[src/rtl/fp12_requant_pack_if.sv]
// rtl/fp12_requant_pack_if.sv - element input / packed-word output bundle for fp12_requant_pack
//
// Purpose: groups the input element handshake, the packed output word
// handshake and the saturation counter of fp12_requant_pack.
// Signals:
//   e5m2mode   target format per element (1 = E5M2, 0 = E4M3)
//   in_valid   in_data valid              in_ready   block can accept
//   in_data    12-bit product word        in_last    last element of vector
//   out_valid  packed word valid          out_ready  consumer accepts word
//   out_data   four FP8 lanes             out_keep   per-lane valid bits
//   sat_count  saturated conversions, sticky at 0xFFFF
// Modports: master drives elements and out_ready; slave is the packer.

interface fp12_requant_pack_if;
    logic        e5m2mode;
    logic        in_valid;
    logic        in_ready;
    logic [11:0] in_data;
    logic        in_last;
    logic        out_valid;
    logic        out_ready;
    logic [31:0] out_data;
    logic [3:0]  out_keep;
    logic [15:0] sat_count;

    modport master (
        output e5m2mode, in_valid, in_data, in_last, out_ready,
        input  in_ready, out_valid, out_data, out_keep, sat_count
    );

    modport slave (
        input  e5m2mode, in_valid, in_data, in_last, out_ready,
        output in_ready, out_valid, out_data, out_keep, sat_count
    );
endinterface

[src/rtl/fp12_requant_pack.sv]
// rtl/fp12_requant_pack.sv - FP12 product to FP8 (E5M2/E4M3) requantizer and 4-lane packer
//
// Purpose: converts each accepted 12-bit product word {sign, exp5 bias 15,
// frac6} to FP8 in the per-element selected format, packs four results per
// 32-bit output word (lane 0 in [7:0]), flushes a partial word on in_last and
// counts saturated conversions.
// Ports:
//   clk   clock, rising edge
//   rst   synchronous active-high reset
//   bus   fp12_requant_pack_if.slave (element input, word output, sat_count)

module fp12_requant_pack (
    input  logic                   clk,
    input  logic                   rst,
    fp12_requant_pack_if.slave     bus
);

    logic [31:0] r_buf;
    logic [1:0]  r_lane_idx;
    logic        r_out_valid;
    logic [31:0] r_out_data;
    logic [3:0]  r_out_keep;
    logic [15:0] r_sat_count;

    logic        w_accept;
    logic        w_complete;
    logic        w_sign;
    logic [4:0]  w_exp;
    logic [5:0]  w_frac;
    logic        w_up;
    logic [2:0]  w_m5;
    logic [5:0]  w_e5;
    logic [3:0]  w_m4;
    logic [5:0]  w_e4;
    logic [7:0]  w_lane;
    logic        w_sat;
    logic [31:0] w_word;
    logic [3:0]  w_keep;

    assign bus.in_ready  = !r_out_valid || bus.out_ready;
    assign bus.out_valid = r_out_valid;
    assign bus.out_data  = r_out_data;
    assign bus.out_keep  = r_out_keep;
    assign bus.sat_count = r_sat_count;

    assign w_accept   = bus.in_valid && bus.in_ready;
    assign w_complete = (r_lane_idx == 2'd3) || bus.in_last;

    assign w_sign = bus.in_data[11];
    assign w_exp  = bus.in_data[10:6];
    assign w_frac = bus.in_data[5:0];

    // Element conversion. Rounding is RNE: round up when guard is set and
    // either sticky or the retained LSB is set (tie goes to even).
    always_comb begin
        w_lane = {w_sign, 7'h00};
        w_sat  = 1'b0;
        w_up   = 1'b0;
        w_m5   = 3'd0;
        w_e5   = 6'd0;
        w_m4   = 4'd0;
        w_e4   = 6'd0;
        if (w_exp == 5'd0) begin
            w_lane = {w_sign, 7'h00};
        end else if (w_exp == 5'd31) begin
            w_sat  = 1'b1;
            w_lane = {w_sign, (bus.e5m2mode ? 7'h7B : 7'h7E)};
        end else if (bus.e5m2mode) begin
            w_up = w_frac[3] && ((|w_frac[2:0]) || w_frac[4]);
            w_m5 = {1'b0, w_frac[5:4]} + {2'b00, w_up};
            w_e5 = {1'b0, w_exp} + {5'd0, w_m5[2]};
            // Exponent 31 is Inf/NaN in E5M2; clamp to max finite instead.
            if (w_e5 >= 6'd31) begin
                w_sat  = 1'b1;
                w_lane = {w_sign, 7'h7B};
            end else begin
                w_lane = {w_sign, w_e5[4:0], w_m5[1:0]};
            end
        end else if (w_exp > 5'd8) begin
            w_up = w_frac[2] && ((|w_frac[1:0]) || w_frac[3]);
            w_m4 = {1'b0, w_frac[5:3]} + {3'b000, w_up};
            w_e4 = {1'b0, w_exp} - 6'd8 + {5'd0, w_m4[3]};
            // E4M3 reserves {1111,111} for NaN, so 0x7E is the largest finite.
            if ((w_e4 > 6'd15) || ((w_e4 == 6'd15) && (w_m4[2:0] == 3'b111))) begin
                w_sat  = 1'b1;
                w_lane = {w_sign, 7'h7E};
            end else begin
                w_lane = {w_sign, w_e4[3:0], w_m4[2:0]};
            end
        end
    end

    // Merge the current element into its lane; lanes above it are still
    // zero because the buffer is cleared whenever a word is emitted.
    always_comb begin
        w_word = r_buf;
        w_keep = 4'h0;
        for (int i = 0; i < 4; i++) begin
            if (r_lane_idx == 2'(i)) begin
                w_word[8*i +: 8] = w_lane;
            end
            w_keep[i] = (2'(i) <= r_lane_idx);
        end
    end

    always_ff @(posedge clk) begin
        if (rst) begin
            r_buf       <= 32'd0;
            r_lane_idx  <= 2'd0;
            r_out_valid <= 1'b0;
            r_out_data  <= 32'd0;
            r_out_keep  <= 4'h0;
            r_sat_count <= 16'd0;
        end else begin
            if (w_accept) begin
                if (w_complete) begin
                    r_buf      <= 32'd0;
                    r_lane_idx <= 2'd0;
                end else begin
                    r_buf      <= w_word;
                    r_lane_idx <= r_lane_idx + 2'd1;
                end
            end
            // A load can only happen when the output slot is free or being
            // drained this cycle, so it always takes priority over clearing.
            if (w_accept && w_complete) begin
                r_out_valid <= 1'b1;
                r_out_data  <= w_word;
                r_out_keep  <= w_keep;
            end else if (bus.out_ready) begin
                r_out_valid <= 1'b0;
            end
            if (w_accept && w_sat && (r_sat_count != 16'hFFFF)) begin
                r_sat_count <= r_sat_count + 16'd1;
            end
        end
    end

endmodule

[src/flat_wrapper.sv]
// flat-port wrapper written by rule: the top's interface ports become plain ports
module fp12_requant_pack_flat 
  (clk, rst, bus_e5m2mode, bus_in_valid, bus_in_data, bus_in_last, bus_out_ready, bus_in_ready, bus_out_valid, bus_out_data, bus_out_keep, bus_sat_count);
  fp12_requant_pack_if bus_i ();
  input  logic clk;
  input  logic rst;
  input wire logic [$bits(bus_i.e5m2mode)-1:0] bus_e5m2mode;
  input wire logic [$bits(bus_i.in_valid)-1:0] bus_in_valid;
  input wire logic [$bits(bus_i.in_data)-1:0] bus_in_data;
  input wire logic [$bits(bus_i.in_last)-1:0] bus_in_last;
  input wire logic [$bits(bus_i.out_ready)-1:0] bus_out_ready;
  output wire logic [$bits(bus_i.in_ready)-1:0] bus_in_ready;
  output wire logic [$bits(bus_i.out_valid)-1:0] bus_out_valid;
  output wire logic [$bits(bus_i.out_data)-1:0] bus_out_data;
  output wire logic [$bits(bus_i.out_keep)-1:0] bus_out_keep;
  output wire logic [$bits(bus_i.sat_count)-1:0] bus_sat_count;
  assign bus_i.e5m2mode = bus_e5m2mode;
  assign bus_i.in_valid = bus_in_valid;
  assign bus_i.in_data = bus_in_data;
  assign bus_i.in_last = bus_in_last;
  assign bus_i.out_ready = bus_out_ready;
  assign bus_in_ready = bus_i.in_ready;
  assign bus_out_valid = bus_i.out_valid;
  assign bus_out_data = bus_i.out_data;
  assign bus_out_keep = bus_i.out_keep;
  assign bus_sat_count = bus_i.sat_count;
  fp12_requant_pack u_core (.clk(clk), .rst(rst), .bus(bus_i));
endmodule
[config.mk]
export PLATFORM = ihp-sg13g2
export DESIGN_NAME = fp12_requant_pack_flat
export DESIGN_NICKNAME = d
export VERILOG_FILES = /design/src/rtl/fp12_requant_pack_if.sv /design/src/rtl/fp12_requant_pack.sv /design/src/flat_wrapper.sv
export SDC_FILE = /design/constraint.sdc
export NUM_CORES = 1
export LEC_CHECK = 0
export CAP_MARGIN = 25
export CORE_MARGIN = 35
export CORE_UTILIZATION = 45
export DETAILED_ROUTE_END_ITERATION = 16
export DONT_BUFFER_PORTS = 1
export GPL_TIMING_DRIVEN = 0
export HOLD_SLACK_MARGIN = 0.1
export PLACE_DENSITY = 0.68
export SLEW_MARGIN = 0
export SYNTH_ARGS = -nofsm -noshare
export SYNTH_HDL_FRONTEND = slang
export SYNTH_SLANG_ARGS = --single-unit
[constraint.sdc]
create_clock -name clk -period 1.6 [get_ports clk]
set_input_delay 0 -clock clk [delete_from_list [all_inputs] [get_ports clk]]
set_output_delay 0 -clock clk [all_outputs]
set_load 0.005 [all_outputs]
==> summary.txt, run 1 <==
CP max-delay cell -> dfrbpq_1
worst-case reg-to-reg path depth -> 10
most common cell in the netlist -> dfrbpq_1
CTS tree -> built
Post-Layout Cell Count -> 715
Avg WL per Cell -> 29.3 microns
placed cells -> 681
vias per cell -> 6.08
Max Slew Vio Count -> 0
gr usage total -> 0.0627
Syn Std Cell Area -> 0.00868 sq mm
Filler Cell Count -> 1082
Worst Hold Depth -> 5
Reg clk slew, reported paths -> 30 ps
cell mode on critical path -> buf_1
Setup crit start kind -> flip-flop
# Taps -> 0
TNS Setup -> 0 ps
drt initial violations -> 239
Rows -> 36
Slew HR -> 0.837
share of cells above drive strength 1 -> 0.0867
total wire length -> 20900 microns
largest net degree at the start of global routing -> 17
Max rail drop VDD -> 6290 uV
Fmax achieved -> 0.684 GHz
1st-pass router iterations -> 4
Setup crit end kind -> flip-flop
leakage -> 570 nW
Synth Instances -> 565
RR Startpoint -> u_core.r_lane_idx[0]$_SDFFE_PP0P_
deepest clock path buffer count -> 2
RSZ-0062 raised after global routing -> no
max-fanout violation count -> 1
final hold violation count -> 0
Area Overhead vs Synth -> 20.7%
syn avg cell area -> 15.4 sq um
Placeable Area -> 0.0189 sq mm
Final nets -> 726
vias in the first global route -> 4204
status -> complete, but fails checks
CTS H-tree depth -> 4
yosys warns -> 1
via count -> 4348
CP Max Fanout -> 8
register area share after synthesis -> 0.491
fin crit share -> 0.914
ANT cells -> 0
worst hold path type -> primary input to flip-flop
HP Start -> bus_in_data[8]
initial antenna violation count -> 0
GP Congestion -> 0.518
CP arrival -> 1630 ps
Setup Skew -> 10.2 ps
post-synth top area cell -> dfrbpq_1
WS Path Type -> flip-flop to flip-flop
total grt overflow -> 0
R2R setup slack -> 140 ps
TritonCTS buffer count -> 17
# clock sinks -> 87
Top FF cell, synth -> dfrbpq_1
main area contributors after synthesis -> dfrbpq_1 (49%), o21ai_1 (5.9%), a21oi_1 (5.2%)
Die Y-Extent -> 209 microns
failing checks -> max-fanout violations
min cycle time layout -> 1460 ps
full die area -> 0.0436 sq mm
WHS Endpoint -> u_core.r_buf[13]$_SDFFE_PP0P_
IO buf count -> 0
r2r endpoint -> u_core.r_buf[3]$_SDFFE_PP0P_
post-detail-place hpwl -> 16600 microns
die width -> 209 microns
DRC viols -> 0
first-pass GRT wire length -> 31200 microns
CP Cell Sequence -> buf_1 > buf_1 > or2_1 > buf_1 > buf_2 > or4_1 > buf_1 > nor2_1 > a21oi_1 > o21ai_1
Worst path max stage delay -> 200 ps
Post-synth top cells -> dfrbpq_1 (87), nand2_1 (61), nor2_1 (57)
Yosys cell types -> 37
CTS root buf -> buf_8
initial core utilization -> 0.460
Clk Latency, worst-skew pair -> 300 ps
maxcap violations -> 0
area fraction of the dominant cell type after synthesis -> 0.491
antenna violation net count after detailed routing -> 0
Finish-stage setup viols -> 0
Crit path required time -> 1770 ps
io pins -> 72
#FFs+latches synth -> 87
Worst-Margin Slew -> 410 ps
PD cells -> 537 mW/mm^2
[stage by stage]
| step | setup slack (ps) | power (W) | util | area [sq um] | hold WS (ps) |
|---|---|---|---|---|---|
| finish | 137 | 0.00563 | 0.555 | 10500 | 143 |
| detailed placement | -375 | 0.00342 | 0.505 | 9530 | 132 |
| floorplan | 395 | 0.00329 | - | 9310 | 90.2 |
| global route | 7.32 | 0.00580 | 0.555 | 10500 | 155 |
| global placement | 87.8 | 0.00339 | 0.493 | 9310 | 129 |
| CTS | 20.1 | 0.00566 | 0.554 | 10500 | 120 |
[cell usage in the layout, fill, tap and decap left out, types with 2 or more instances in the layout]
cell type | synthesis | final
dfrbpq_1 | 87 | 87
tiehi | 1 | 87
nand2_1 | 61 | 59
nor2_1 | 57 | 57
o21ai_1 | 56 | 56
buf_1 | 30 | 53
a21oi_1 | 50 | 50
inv_1 | 26 | 35
nor3_1 | 27 | 25
and2_1 | 23 | 23
buf_2 | 12 | 20
buf_16 | 0 | 16
nand3_1 | 15 | 15
a22oi_1 | 15 | 15
nand4_1 | 13 | 13
nor4_1 | 9 | 9
xnor2_1 | 9 | 9
buf_8 | 7 | 8
nand2b_1 | 8 | 7
a21o_1 | 7 | 7
a221oi_1 | 7 | 7
nor2b_1 | 7 | 7
dlygate4sd3_1 | 0 | 6
buf_4 | 4 | 5
and3_1 | 5 | 5
or3_1 | 5 | 5
or2_1 | 4 | 4
or4_1 | 4 | 4
nor3_2 | 1 | 3
nand2_2 | 1 | 3
and4_1 | 3 | 3
xor2_1 | 3 | 3
nor4_2 | 2 | 2
[where the power goes]
group / total, W / internal, W / switching (W)
sequential: 0.00304 / 0.00301 / 0.0000268
clock: 0.00222 / 0.00151 / 0.000711
combinational: 0.000372 / 0.000122 / 0.000249
[worst max-delay path, delay by kind of cell, from the launching register on]
kind | cells | cell delay, ps
DFF | 1 | 200
and+or+nand+nor | 3 | 290
AOI/OAI and AO/OA | 2 | 120
buffers and inverters | 5 | 730
[sequential cells by signal, summed over array words and instances (netlist names)]
register and count:
u_core.r_lane_idx 2, u_core.bus.out_keep 4, u_core.r_buf 32, u_core.bus.out_valid 1, u_core.bus.sat_count 16, u_core.bus.out_data 32
[per-layer routing]
metal | up-vias | track usage | wire [microns]
Metal3 | 145 | 0.102 | 9410
Metal5 | - | 0 | 8
Metal1 | 2206 | - | -
Metal2 | 1995 | 0.152 | 10600
Metal4 | 2 | 0.00234 | 882
[repair_timing]
item / 4_1_cts / 5_1_grt
setup buffers: 2 / 1
hold buffers: 6 / 0
resized for setup: 7 / 6
endpoints found under the setup margin: 38 / 39
endpoints found under the hold margin: 15 / 0
pin swaps: 1 / 1
[cell type report]
class | count | area, sq um | share of cell area
multi-input combinational | 396 | 3730 | 0.356
clock buffer | 17 | 749 | 0.0715
clock inverter | 9 | 49.0 | 0.00467
buffer | 52 | 543 | 0.0517
timing repair buffer | 39 | 359 | 0.0343
sequential | 87 | 4260 | 0.406
inverter | 28 | 160 | 0.0152
tie | 87 | 631 | 0.0602
[cell families after synthesis]
group / Yosys count / synth area share
compound gates: 135 / 0.151
xor+xnor: 12 / 0.0201
buf+inv: 81 / 0.0817
flops: 87 / 0.491
mux: 1 / 0.00209
other cells: 1 / 0.000836
simple gates: 248 / 0.253
[how the worst max path moves through the flow]
stage | startpoint | end | slack (ps)
detailed placement | bus_e5m2mode | u_core.r_buf[4]$_SDFFE_PP0P_ | -370
global placement | u_core.bus.out_valid$_SDFFE_PP0P_ | u_core.bus.out_data[4]$_SDFFE_PP0P_ | 90
finish | u_core.r_lane_idx[0]$_SDFFE_PP0P_ | u_core.r_buf[3]$_SDFFE_PP0P_ | 140
CTS | u_core.bus.out_valid$_SDFFE_PP0P_ | u_core.r_buf[8]$_SDFFE_PP0P_ | 20
floorplan | bus_in_data[7] | u_core.bus.sat_count[14]$_SDFFE_PP0P_ | 390
global route | u_core.r_lane_idx[1]$_SDFFE_PP0P_ | u_core.bus.out_data[17]$_SDFFE_PP0P_ | 7
Note: power is estimated with default switching activity, not from simulation.
==> run 2, diff against run 1 <==
- clock period: 1.6 -> 1.5 ns (I/O delays scaled with it)
==> summary.txt, run 2 (synthesis results as in run 1) <==
PD cells -> 569 mW/mm^2
Max rail drop VDD -> 6800 uV
largest net degree at the start of global routing -> 17
Area Overhead vs Synth -> 21.7%
first-pass GRT wire length -> 31200 microns
R2R setup slack -> 110 ps
DRC viols -> 0
r2r endpoint -> u_core.r_buf[3]$_SDFFE_PP0P_
total grt overflow -> 0
Flop pwr share -> 0.539
leakage -> 566 nW
# Taps -> 0
WL Metal3 -> 9450 microns
min cycle time layout -> 1440 ps
initial antenna violation count -> 0
gr usage total -> 0.0627
full die area -> 0.0436 sq mm
max-fanout violation count -> 1
worst-case reg-to-reg path depth -> 10
switching power -> 0.00105 W
drt initial violations -> 272
Filler Cell Count -> 1073
Max Slew Vio Count -> 0
final worst slack -> 61.6 ps
Fmax achieved -> 0.695 GHz
antenna violation net count after detailed routing -> 0
IO buf count -> 0
total wire length -> 21000 microns
Placeable Area -> 0.0189 sq mm
maxcap violations -> 0
Clock power frac -> 0.394
Avg WL per Cell -> 29.2 microns
Die Y-Extent -> 209 microns
Clk Latency, worst-skew pair -> 300 ps
deepest clock path buffer count -> 2
initial core utilization -> 0.460
commonest cells after routing, fill and taps aside -> dfrbpq_1 (87), tiehi (87), nand2_1 (59)
share of cells above drive strength 1 -> 0.0974
TritonCTS buffer count -> 17
pre-CTS setup slack -> -475 ps
CP arrival -> 1600 ps
failing checks -> max-fanout violations
Worst Setup EP -> u_core.r_buf[20]$_SDFFE_PP0P_
wire length on Metal2 -> 10800 microns
GP Congestion -> 0.518
routed wl Metal4 -> 736 microns
RSZ-0062 raised after global routing -> no
Reg clk slew, reported paths -> 30 ps
CTS H-tree depth -> 4
Setup crit end kind -> flip-flop
CP Max Fanout -> 8
power share of the combinational group -> 0.067
# clock sinks -> 87
1st-pass router iterations -> 4
die width -> 209 microns
final hold violation count -> 0
Switching Fraction -> 0.175
status -> complete, but fails checks
post-detail-place hpwl -> 16600 microns
start point of the critical path -> bus_in_data[4]
Rows -> 36
RR Startpoint -> u_core.r_lane_idx[0]$_SDFFE_PP0P_
WS Path Type -> primary input to flip-flop
Hold WS -> 142 ps
Slew HR -> 0.863
CTS root buf -> buf_8
Setup Skew -> 10.2 ps
fin crit share -> 0.959
CTS tree -> built
vias per cell -> 6.02
io pins -> 72
Crit path required time -> 1670 ps
total internal power -> 0.00496 W
Setup crit start kind -> primary input
via count -> 4328
vias in the first global route -> 4205
Finish-stage setup viols -> 0
worst hold path type -> primary input to flip-flop
ANT cells -> 0
Worst-Margin Slew -> 344 ps
Final nets -> 730
-- run 2: critical path: stages --
cell	delay, ps
buf_8	60
buf_1	130
and4_2	130
buf_8	80
and4_1	90
a221oi_1	240
buf_8	140
buf_2	150
buf_8	110
buf_2	150
and3_1	230
o21ai_1	90
-- run 2: repair_timing --
item	CTS	global route
hold buffers	6	0
setup endpoints to repair	49	53
endpoints found under the hold margin	15	0
gates resized for setup	15	8
setup buffers	3	5
pin swaps	2	5
-- run 2: worst min-delay path by stage --
stage,startpoint,to,slack [ps],depth (start not counted)
after floorplan,bus_out_ready,bus_in_ready,90,1
after global placement,bus_out_ready,bus_in_ready,130,1
after detailed placement,bus_out_ready,bus_in_ready,130,1
after CTS,bus_e5m2mode,u_core.r_buf[12]$_SDFFE_PP0P_,120,4
after global routing,bus_e5m2mode,u_core.r_buf[12]$_SDFFE_PP0P_,160,4
final,bus_in_data[8],u_core.r_buf[13]$_SDFFE_PP0P_,140,5
-- run 2: area by class of cell --
type,count,area [sq um],share of cell area
clock buffer,17,749,0.0709
multi-input combinational,396,3750,0.354
sequential,87,4260,0.403
tie,87,631,0.0597
timing repair buffer,44,430,0.0407
clock inverter,9,49.0,0.00463
buffer,51,543,0.0513
inverter,28,160,0.0151
-- run 2: through the flow --
stage | total power, W | cell area, sq um | utilization | std cells | setup TNS, ps
3_5_place_dp | 0.00365 | 9530 | 0.505 | 681 | -13510
6_report | 0.00602 | 10600 | 0.560 | 719 | 0
4_1_cts | 0.00604 | 10500 | 0.556 | 715 | 0
2_1_floorplan | 0.00351 | 9310 | - | 651 | 0
5_1_grt | 0.00620 | 10600 | 0.560 | 719 | 0
3_3_place_gp | 0.00361 | 9310 | 0.493 | 651 | -13.0
-- run 2: metal layers --
layer,vias up,share of wire,GRT usage
Metal1,2216,-,-
Metal2,2001,0.51,0.152
Metal3,111,0.45,0.102
Metal4,0,0.035,0.00234
Metal5,-,0,0
-- run 2: power groups by stage --
stage	clock network, W	registers (W)	logic (W)
finish	0.00237	0.00324	0.000406
global route	0.00250	0.00325	0.000446
CTS	0.00241	0.00325	0.000392
detailed placement	0	0.00327	0.000370
global placement	0	0.00327	0.000340
floorplan	0	0.00326	0.000255
